### config.mk
export PLATFORM = asap7
export DESIGN_NAME = v810_bus_arb
export DESIGN_NICKNAME = d
export VERILOG_FILES = /design/src/rtl/v810_bus_arb.sv
export SDC_FILE = /design/constraint.sdc
export NUM_CORES = 1
export LEC_CHECK = 0
export BUFFER_PORTS_ARGS = -buffer_cell BUFx2_ASAP7_75t_R
export CAP_MARGIN = 20
export CORE_ASPECT_RATIO = 1.4
export CORE_UTILIZATION = 30
export CORNER = BC
export DETAILED_ROUTE_END_ITERATION = 16
export GPL_ROUTABILITY_DRIVEN = 0
export PLACE_DENSITY = 0.74
export SKIP_CTS_REPAIR_TIMING = 1
export SYNTH_ARGS = -nofsm -noshare
export SYNTH_HDL_FRONTEND = slang
export SYNTH_SLANG_ARGS = --single-unit
### constraint.sdc
# times in ps, capacitances in fF
create_clock -name CLK -period 270 [get_ports CLK]
set_input_delay 0 -clock CLK [delete_from_list [all_inputs] [get_ports CLK]]
set_output_delay 0 -clock CLK [all_outputs]
set_load 5 [all_outputs]
### src/rtl/v810_bus_arb.sv
// Two-port (fetch / data) arbiter in front of the v810_mem internal port.
// Fair tie-break on the last owner; each grant ends on EDACK or after TMO CE cycles.
module v810_bus_arb #(
    parameter int unsigned TMO = 64
) (
    input  logic        CLK,
    input  logic        RES,
    input  logic        CE,
    input  logic [31:0] IA,
    input  logic        IREQ,
    output logic        IACK,
    output logic [31:0] ID,
    input  logic [31:0] DA,
    input  logic [31:0] DWD,
    input  logic [1:0]  DBC,
    input  logic [3:0]  DBE,
    input  logic        DWR,
    input  logic        DREQ,
    output logic [31:0] DRD,
    output logic        DACK,
    output logic [31:0] EDA,
    output logic [31:0] EDD_O,
    output logic [1:0]  EDBC,
    output logic [3:0]  EDBE,
    output logic        EDWR,
    output logic        EDREQ,
    input  logic [31:0] EDD_I,
    input  logic        EDACK,
    output logic        ERR
);

    typedef enum logic [1:0] {
        IDLE  = 2'd0,
        GNT_I = 2'd1,
        GNT_D = 2'd2
    } state_t;

    localparam logic [7:0] TMO_LAST_C = 8'(TMO - 1);

    state_t      state_r;
    logic        last_r;
    logic [7:0]  cnt_r;
    logic        hit_tmo_s;
    logic        done_s;

    // Pick the next owner; on a tie the port that did not own the bus last wins.
    function automatic state_t arbitrate(input logic ireq, input logic dreq, input logic last);
        state_t nxt;
        if (ireq && dreq) begin
            nxt = last ? GNT_I : GNT_D;
        end else if (ireq) begin
            nxt = GNT_I;
        end else if (dreq) begin
            nxt = GNT_D;
        end else begin
            nxt = IDLE;
        end
        return nxt;
    endfunction

    // Grant termination: EDACK completes, otherwise the wait counter times out.
    always_comb begin
        hit_tmo_s = (cnt_r == TMO_LAST_C);
        if (CE && !RES && (state_r != IDLE)) begin
            done_s = EDACK || hit_tmo_s;
        end else begin
            done_s = 1'b0;
        end
    end

    // Arbiter FSM, last-owner flag and per-grant wait counter.
    always_ff @(posedge CLK) begin
        if (RES) begin
            state_r <= IDLE;
            last_r  <= 1'b1;
            cnt_r   <= 8'd0;
        end else if (CE) begin
            case (state_r)
                IDLE: begin
                    state_r <= arbitrate(IREQ, DREQ, last_r);
                    cnt_r   <= 8'd0;
                end
                GNT_I: begin
                    if (done_s) begin
                        last_r  <= 1'b0;
                        cnt_r   <= 8'd0;
                        // A timeout always drops EDREQ for a cycle via IDLE.
                        state_r <= EDACK ? arbitrate(1'b0, DREQ, 1'b0) : IDLE;
                    end else begin
                        cnt_r   <= cnt_r + 8'd1;
                    end
                end
                GNT_D: begin
                    if (done_s) begin
                        last_r  <= 1'b1;
                        cnt_r   <= 8'd0;
                        state_r <= EDACK ? arbitrate(IREQ, 1'b0, 1'b1) : IDLE;
                    end else begin
                        cnt_r   <= cnt_r + 8'd1;
                    end
                end
                default: begin
                    state_r <= IDLE;
                    cnt_r   <= 8'd0;
                end
            endcase
        end
    end

    // Memory-side request, steered by the current owner.
    always_comb begin
        EDREQ = 1'b0;
        EDA   = 32'd0;
        EDD_O = 32'd0;
        EDBC  = 2'd0;
        EDBE  = 4'd0;
        EDWR  = 1'b0;
        case (state_r)
            GNT_I: begin
                EDREQ = 1'b1;
                EDA   = IA;
                EDBE  = 4'b1111;
                EDBC  = 2'b10;
            end
            GNT_D: begin
                EDREQ = 1'b1;
                EDA   = DA;
                EDD_O = DWD;
                EDBC  = DBC;
                EDBE  = DBE;
                EDWR  = DWR;
            end
            default: begin
                EDREQ = 1'b0;
            end
        endcase
    end

    // Completion strobes and read-data return; a timeout returns zero data.
    always_comb begin
        IACK = done_s && (state_r == GNT_I);
        DACK = done_s && (state_r == GNT_D);
        ERR  = done_s && !EDACK;
        if (IACK && EDACK) begin
            ID = EDD_I;
        end else begin
            ID = 32'd0;
        end
        if (DACK && EDACK) begin
            DRD = EDD_I;
        end else begin
            DRD = 32'd0;
        end
    end

endmodule

==> flow_metrics.py, run 1 <==
metrics = {
    "run_status": {
        "outcome": "completed",
    },
    "placement": {
        "placed_cells": 570,
        "dpl_cell_area_um2": 45.7,
        "portBuffers": 279,
        "dp_hpwl_um": 989,
    },
    "clock_network": {
        "cts_made_buffers": 3,
        "htreeDepth": 1,
        "clockBufferDepth": 2,
        "ctsRootBufferMaster": "BUFx2",
        "clk_pin_slew_ps": 15,
        "clock_sinks": 11,
        "worstSkewPairLatency_ps": 30,
        "cts_tree": "done",
    },
    "detailed_routing": {
        "first_iter_violations": 41,
        "drc": 0,
        "ant_nets": 0,
        "drt_wl_total_um": 1110,
        "viasPerCell": 5.66,
        "wl_per_cell_um": 1.93,
        "drt_first_pass_iters": 4,
        "vias": 3267,
    },
    "worst_setup_path": {
        "worstPathMaxFanout": 18,
        "start_kind": "flip-flop",
        "worstSetupEndpointType": "output pin",
        "crit_required_ps": 270,
        "criticalPathCategory": "reg2out",
        "crit_arrival_ps": 234,
    },
    "synthesis": {
        "syn_avg_cell_area_um2": 0.105,
        "synth.distinct_cells": 26,
        "ys_seq_elements": 11,
        "synth_area_um2": 24.1,
        "yosysWarnings": 1,
        "yosysSeqAreaShare_pct": 13.3,
        "synth_nets": 370,
        "syn_inst": 229,
    },
    "power_and_ir_drop": {
        "p_total_w": 0.000317,
        "p_leak_nw": 32.0,
        "ir_drop_mv": 1.83,
        "pwr_density_cell_nw_per_um2": 6860,
    },
    "sta": {
        "post-route-period-util_pct": 86.8,
        "worstMarginPinSlew_ps": 75.3,
        "fmax_mhz": 4270,
        "slew_headroom_pct": 76.5,
        "setup_viol": 0,
        "finalHoldViolCount": 0,
        "rsz0062_at_grt": "false",
        "maxSlewViolCount": 0,
        "tns_ps": 0,
        "fin_crit_ps": 234,
        "finClkSkew_ps": 1.86,
    },
    "floorplanning": {
        "start_util_pct": 30.5,
        "dieArea_um2": 121,
        "die_h_um": 12.6,
        "dieWidth_um": 9.58,
        "rows": 39,
        "core_area_um2": 79.0,
        "io_pins": 280,
    },
    "grt": {
        "m4_usage_pct": 8.62,
        "use_m2_pct": 20.2,
        "grt.busiest_layer": "M2",
        "grt_max_degree": 40,
        "use_m3_pct": 19.4,
        "grt_pass1_vias": 3232,
        "track_usage_pct": 10.5,
        "overflow": 0,
        "grt_pass1_wl_um": 1640,
    },
    "final_layout": {
        "antenna_cells": 0,
        "stdcell_count": 577,
        "syn2layout_area_growth_pct": 91.4,
        "fin_area_um2": 46.2,
        "fin_nets": 641,
        "drive_gt1_share_pct": 76.2,
    },
    "flow_run": {
        "maxCapViolations": 0,
    },
    "min_path": {
        "hold_class": "in2reg",
    },
}
[cells in the final DEF, fill, tap and decap left out, drive strengths merged]
cell type,netlist,layout
AND2,73,73
AND3,43,43
AND4,2,2
AO21,6,6
AO22,32,32
AOI21,1,1
AOI211,1,1
AOI221,2,2
BUF,22,292
DFFHQN,11,11
INV,6,6
NAND2,8,8
NAND3,1,1
NOR2,3,3
OA21,5,5
OAI21,1,1
OR2,3,3
OR3,4,4
OR4,2,2
XNOR2,1,1
XOR2,2,2
[cell usage after synthesis (all sizes together)]
master	number	area, um^2
AOI221	2	0.408
NAND2	8	0.700
DFFHQN	11	3.21
AO21	6	0.525
BUF	22	1.65
OR3	4	0.437
AND4	2	0.204
OA21	5	0.510
AOI211	1	0.175
NAND3	1	0.160
NOR2	3	0.321
AND2	73	6.39
XNOR2	1	0.160
AOI21	1	0.117
OR4	2	0.219
INV	6	0.262
XOR2	2	0.321
AO22	32	4.20
OAI21	1	0.117
OR2	3	0.292
AND3	43	3.76
[registers in the layout, summed over array words and instances (netlist names)]
register and flops:
cnt_r 8, last_r 1, state_r 2
[metrics by stage]
stage               hold WS (ps)  utilization (%)  worst slack [ps]
floorplan                   1.98                -              67.7
global placement            21.9             57.8              62.6
detailed placement          22.0             57.8              60.3
CTS                        -11.7             58.2              36.9
global route                3.18             58.4              24.4
finish                      4.27             58.4              35.6
[worst max-delay path, stage by stage (launching register included)]
cell and delay (ps):
DFFHQNx1 56, INVx1 16, AND2x2 17, AND3x1 47, BUFx6f 27, AND2x2 17
BUFx2 19
[path summary, 6_finish.rpt]
| path | slack [ps] | endpoint | start | depth (start not counted) |
|---|---|---|---|---|
| max | 36 | DRD[16] | state_r[1] | 6 |
| min | 4 | cnt_r[0] | CE | 3 |
| max reg2reg | 65 | state_r[1] | cnt_r[0] | 5 |
| min reg2reg | 46 | cnt_r[3] | cnt_r[3] | 2 |
[metal layers]
layer,vias to the layer above,routed length [um]
M1,1339,-
M2,1496,352
M3,336,448
M4,96,238
M5,0,72
M6,0,0
M7,-,0
[cell type report]
class                           instances  area, um^2
Tap cell                               78        2.27
Timing Repair Buffer                  288        21.1
Inverter                                6       0.262
Clock buffer                            4       0.292
Fill cell                             435        32.8
Multi-Input combinational cell        190        19.0
Sequential cell                        11        3.21
[report_power, final]
| group | total (W) | switching, W | leakage (nW) | internal (W) |
|---|---|---|---|---|
| logic | 0.000205 | 0.000110 | 30.1 | 0.0000950 |
| registers | 0.0000714 | 0.00000522 | 1.78 | 0.0000662 |
| clock network | 0.0000402 | 0.0000205 | 0.174 | 0.0000196 |
[cell families (layout without fill, tap and decap cells)]
kind of cell	count (synthesis)	after routing	share of synthesized area [%]
xor+xnor	3	3	1.99
buf+inv	28	298	7.92
simple gates	139	139	51.7
compound gates	48	48	25.1
flops	11	11	13.3
Note: power is estimated with default switching activity, not from simulation.
==> inputs of run 2 (changes only) <==
--- a/config.mk
+++ b/config.mk
@@ -5,9 +5,10 @@
 export SDC_FILE = /design/constraint.sdc
 export NUM_CORES = 1
 export LEC_CHECK = 0
-export BUFFER_PORTS_ARGS = -buffer_cell BUFx2_ASAP7_75t_R
+export BUFFER_PORTS_ARGS = -buffer_cell BUFx4_ASAP7_75t_R
 export CAP_MARGIN = 20
 export CORE_ASPECT_RATIO = 1.4
+export CORE_MARGIN = 1.2
 export CORE_UTILIZATION = 30
 export CORNER = BC
 export DETAILED_ROUTE_END_ITERATION = 16
==> flow_metrics.py, run 2 (synthesis gave the netlist of run 1 again) <==
metrics = {
    "clock_network": {
        "ctsRootBufferMaster": "BUFx2",
        "cts_made_buffers": 3,
        "clock_sinks": 11,
        "htreeDepth": 1,
        "clockBufferDepth": 2,
        "cts_tree": "done",
        "clk_pin_slew_ps": 15,
        "worstSkewPairLatency_ps": 30,
    },
    "worst_setup_path": {
        "r2r_start": "cnt_r[0]",
        "start_kind": "flip-flop",
        "crit_family": "simple AND/OR/NAND/NOR gates",
        "path_cells": "INVx1 -> AND2x2 -> AND3x1 -> BUFx6f -> AND2x2 -> BUFx4",
        "worstSetupEndpointType": "output pin",
        "criticalPathCategory": "reg2out",
        "worstPathMaxFanout": 17,
        "path_common_cell": "AND2x2",
        "critPathBufInv": 3,
        "cpPeakStageDelay_ps": 56,
        "crit_required_ps": 270,
        "r2r_cells": 5,
        "critPathSlowestCell": "DFFHQNx1",
        "r2r-end": "state_r[1]",
        "crit_arrival_ps": 235,
        "r2r_slack_ps": 63,
    },
    "final_layout": {
        "stdcell_count": 573,
        "final_util_pct": 70.6,
        "drive_gt1_share_pct": 76.1,
        "seqCellArea_um2": 3.21,
        "top_regs": "cnt_r (8), state_r (2), last_r (1)",
        "fin_nets": 639,
        "nFillCells": 462,
        "mostFrequentLayoutCells": "BUFx4 (279), AND2x2 (73), AND3x1 (43), AO22x1 (32), DFFHQNx1 (11)",
        "multi_input_area_um2": 19.0,
        "largest_reg_flops": 8,
        "antenna_cells": 0,
        "top_register": "cnt_r",
        "mostFrequentLayoutCell": "BUFx4",
        "syn2layout_area_growth_pct": 125,
    },
    "floorplanning": {
        "core_area_um2": 77.0,
        "io_pins": 280,
        "dieWidth_um": 9.98,
        "rows": 38,
        "dieArea_um2": 130,
        "start_util_pct": 31.3,
        "die_h_um": 13.0,
    },
    "grt": {
        "grt_pass1_wl_um": 1910,
        "track_usage_pct": 11.9,
        "grt_pass1_vias": 3275,
        "overflow": 0,
        "grt_max_degree": 40,
    },
    "sta": {
        "maxSlewViolCount": 0,
        "setup_viol": 0,
        "whs_ps": 0.700,
        "post-route-period-util_pct": 86.9,
        "finClkSkew_ps": 2.18,
        "finalHoldViolCount": 0,
        "fmax_mhz": 4260,
        "worstMarginPinSlew_ps": 77.0,
        "rsz0062_at_grt": "false",
        "slew_headroom_pct": 75.9,
        "tns_ps": 0,
        "fin_crit_ps": 235,
    },
    "power_and_ir_drop": {
        "p_leak_nw": 41.9,
        "pwr_density_cell_nw_per_um2": 7100,
        "ir_drop_mv": 2.40,
    },
    "flow_run": {
        "maxCapViolations": 0,
    },
    "detailed_routing": {
        "vias": 3421,
        "viasPerCell": 5.97,
        "wl_m3_um": 501,
        "first_iter_violations": 35,
        "dr_wl_m4_um": 295,
        "wl_per_cell_um": 2.36,
        "drc": 0,
        "m2_length_um": 410,
        "drt_first_pass_iters": 4,
        "drt_wl_total_um": 1360,
        "ant_nets": 0,
    },
    "min_path": {
        "min_delay_worst_endpoint": "state_r[0]",
        "min-delay-start": "IREQ",
        "holdPathStages": 3,
        "hold_class": "in2reg",
    },
    "placement": {
        "dp_hpwl_um": 1230,
        "portBuffers": 279,
        "placed_cells": 568,
    },
    "run_status": {
        "outcome": "completed",
    },
}
==> run 2: where the power goes <==
part | total (W) | internal, W | switching [W]
Clock | 0.0000615 | 0.0000397 | 0.0000218
Combinational | 0.000253 | 0.000141 | 0.000112
Sequential | 0.0000710 | 0.0000661 | 0.00000493
==> run 2: layout make-up <==
class	instances	area share (%)
flip-flops and latches	11	5.90
repair buffers	286	53.7
multi-input cells	190	35.0
inverters	6	0.483
well taps	76	4.08
clock buffers	4	0.832
==> run 2: metrics by stage <==
stage	total power (W)	area [um^2]	setup slack, ps
2_1_floorplan	0.000194	24.1	67.7
3_3_place_gp	0.000326	53.8	62.9
3_5_place_dp	0.000327	53.8	59.4
4_1_cts	0.000387	54.3	35.1
5_1_grt	0.000397	54.3	25.2
6_report	0.000386	54.3	35.4
==> run 2: worst register-to-register path: cells and delay by family, from the launching register on <==
family          cells  stage delay [ps]
simple gates        3              103
compound gates      2               51
flops               1               47
==> run 2: worst max path at each step <==
stage,start,endpoint,slack [ps],cells past startpoint
5_1_grt,state_r[1],DRD[1],25,6
3_3_place_gp,cnt_r[0],state_r[1],63,5
6_report,state_r[1],DRD[11],35,6
4_1_cts,state_r[1],DRD[13],35,6
2_1_floorplan,cnt_r[0],state_r[1],68,5
3_5_place_dp,cnt_r[0],state_r[1],59,5
==> run 2: metal layers <==
metal | GRT usage (%) | up-vias | part of all wire [%]
M7 | 0 | - | 0
M6 | 0 | 0 | 0
M5 | 6.19 | 0 | 11
M4 | 11.6 | 122 | 22
M3 | 21.1 | 375 | 37
M2 | 20.5 | 1589 | 30
M1 | - | 1335 | -
==> inputs of run 3 (changes only) <==
==> constraint.sdc (replaced) <==
# times in ps, capacitances in fF
create_clock -name CLK -period 270 [get_ports CLK]
set_input_delay 0 -clock CLK [delete_from_list [all_inputs] [get_ports CLK]]
set_output_delay 0 -clock CLK [all_outputs]
set_load 10 [all_outputs]
==> flow_metrics.py, run 3 (synthesis gave the netlist of run 1 again) <==
metrics = {
    "detailed_routing": {
        "drt_first_pass_iters": 2,
        "ant_nets": 0,
        "first_iter_violations": 46,
        "viasPerCell": 5.85,
        "highest_layer": "M5",
        "wl_m3_um": 505,
        "m2_length_um": 404,
        "drc": 0,
        "dr_wl_m4_um": 291,
        "drt_wl_total_um": 1340,
        "vias": 3360,
        "wl_per_cell_um": 2.34,
    },
    "min_path": {
        "hold_class": "in2reg",
    },
    "power_and_ir_drop": {
        "ir_drop_mv": 2.91,
        "power_frac_comb_pct": 69.9,
        "p_switching_w": 0.000195,
        "pwr-share-clk_pct": 14.1,
        "internal_power_w": 0.000249,
        "p_leak_nw": 41.8,
        "pwr_density_cell_nw_per_um2": 8160,
        "switching_share_pct": 43.9,
        "sequentialPowerShare_pct": 16.0,
    },
    "clock_network": {
        "cts_tree": "done",
        "worstSkewPairLatency_ps": 31,
        "cts_made_buffers": 3,
        "clk_pin_slew_ps": 16,
        "htreeDepth": 1,
        "ctsRootBufferMaster": "BUFx2",
        "clockBufferDepth": 2,
        "clock_sinks": 11,
    },
    "worst_setup_path": {
        "worstPathMaxFanout": 18,
        "start_kind": "flip-flop",
        "r2r_start": "cnt_r[0]",
        "crit_arrival_ps": 231,
        "cp-startpoint": "state_r[0]",
        "worstSetupEndpointType": "output pin",
        "criticalPathCategory": "reg2out",
        "r2r_cells": 5,
        "r2r_slack_ps": 65,
        "crit_required_ps": 270,
        "r2r-end": "state_r[1]",
        "crit_end": "ID[11]",
    },
    "final_layout": {
        "fin_nets": 640,
        "antenna_cells": 0,
        "syn2layout_area_growth_pct": 125,
        "mostFrequentLayoutCell": "BUFx4",
        "top_register": "cnt_r",
        "drive_gt1_share_pct": 76.1,
        "nFillCells": 448,
        "seqCellArea_um2": 3.21,
        "top_regs": "cnt_r (8), state_r (2), last_r (1)",
        "largest_reg_flops": 8,
        "multi_input_area_um2": 19.0,
        "mostFrequentLayoutCells": "BUFx4 (279), AND2x2 (73), AND3x1 (43), AO22x1 (32), DFFHQNx1 (11)",
    },
    "sta": {
        "maxSlewViolCount": 0,
        "fmax_mhz": 4340,
        "post-route-period-util_pct": 85.4,
        "setup_viol": 0,
        "fin_crit_ps": 231,
        "setup_ws_ps": 39.5,
        "finalHoldViolCount": 0,
        "rsz0062_at_grt": "false",
        "finClkSkew_ps": 2.14,
        "slew_headroom_pct": 76.3,
        "worstMarginPinSlew_ps": 75.9,
        "tns_ps": 0,
    },
    "grt": {
        "overflow": 0,
        "grt_pass1_vias": 3277,
        "grt_pass1_wl_um": 1900,
        "track_usage_pct": 11.9,
        "grt_max_degree": 40,
    },
    "placement": {
        "dp_hpwl_um": 1210,
        "portBuffers": 279,
        "preCtsSetupSlack_ps": 61.0,
    },
    "floorplanning": {
        "core_area_um2": 77.0,
        "io_pins": 280,
        "start_util_pct": 31.3,
        "dieArea_um2": 130,
        "rows": 38,
        "die_h_um": 13.0,
        "dieWidth_um": 9.98,
    },
    "flow_run": {
        "maxCapViolations": 0,
    },
    "run_status": {
        "outcome": "completed",
    },
}
## run 3: changes by cell type in the layout (fill, tap and decap cells not counted), sizes merged
cell | before | now
BUF | 290 | 291
## run 3: worst max-delay path, cell delays in order (launching register included)
cell,delay [ps]
DFFHQNx1,46
INVx1,15
AND2x2,18
AND3x1,47
BUFx6f,28
AND2x2,17
BUFx4,24
## run 3: through the flow
| stage | cell area [um^2] | hold slack (ps) | std cells | total power, W | util, % |
|---|---|---|---|---|---|
| floorplan | 24.1 | 1.98 | 229 | 0.000250 | - |
| global placement | 53.8 | 23.5 | 568 | 0.000383 | 69.8 |
| detailed placement | 53.8 | 24.0 | 568 | 0.000384 | 69.8 |
| CTS | 54.2 | -9.95 | 572 | 0.000445 | 70.4 |
| global route | 54.4 | 1.30 | 574 | 0.000455 | 70.6 |
| finish | 54.4 | 2.00 | 574 | 0.000444 | 70.6 |
## run 3: power by group through the flow
stage               clock [W]  sequential [W]  combinational [W]
floorplan                   0       0.0000719           0.000178
global placement            0       0.0000731           0.000310
detailed placement          0       0.0000732           0.000311
CTS                 0.0000626       0.0000710           0.000311
global route        0.0000650       0.0000712           0.000318
finish              0.0000624       0.0000709           0.000310
## run 3: worst min path at each step
stage | startpoint | end | slack (ps) | depth (start not counted)
floorplan | RES | last_r | 2 | 1
global placement | RES | last_r | 24 | 2
detailed placement | RES | last_r | 24 | 2
CTS | RES | last_r | -10 | 2
global route | RES | last_r | 1 | 3
finish | RES | last_r | 2 | 3
## run 3: final cells by class
| cell class | count | share of cell area [%] |
|---|---|---|
| inverters | 6 | 0.483 |
| well taps | 76 | 4.08 |
| flip-flops and latches | 11 | 5.90 |
| multi-input cells | 190 | 35.0 |
| clock buffers | 4 | 0.832 |
| repair buffers | 287 | 53.7 |
## run 3: per-layer routing
layer	vias to the layer above	GRT usage, %
M1	1337	-
M2	1548	20.6
M3	358	20.9
M4	117	11.6
M5	0	5.99
M6	0	0
M7	-	0
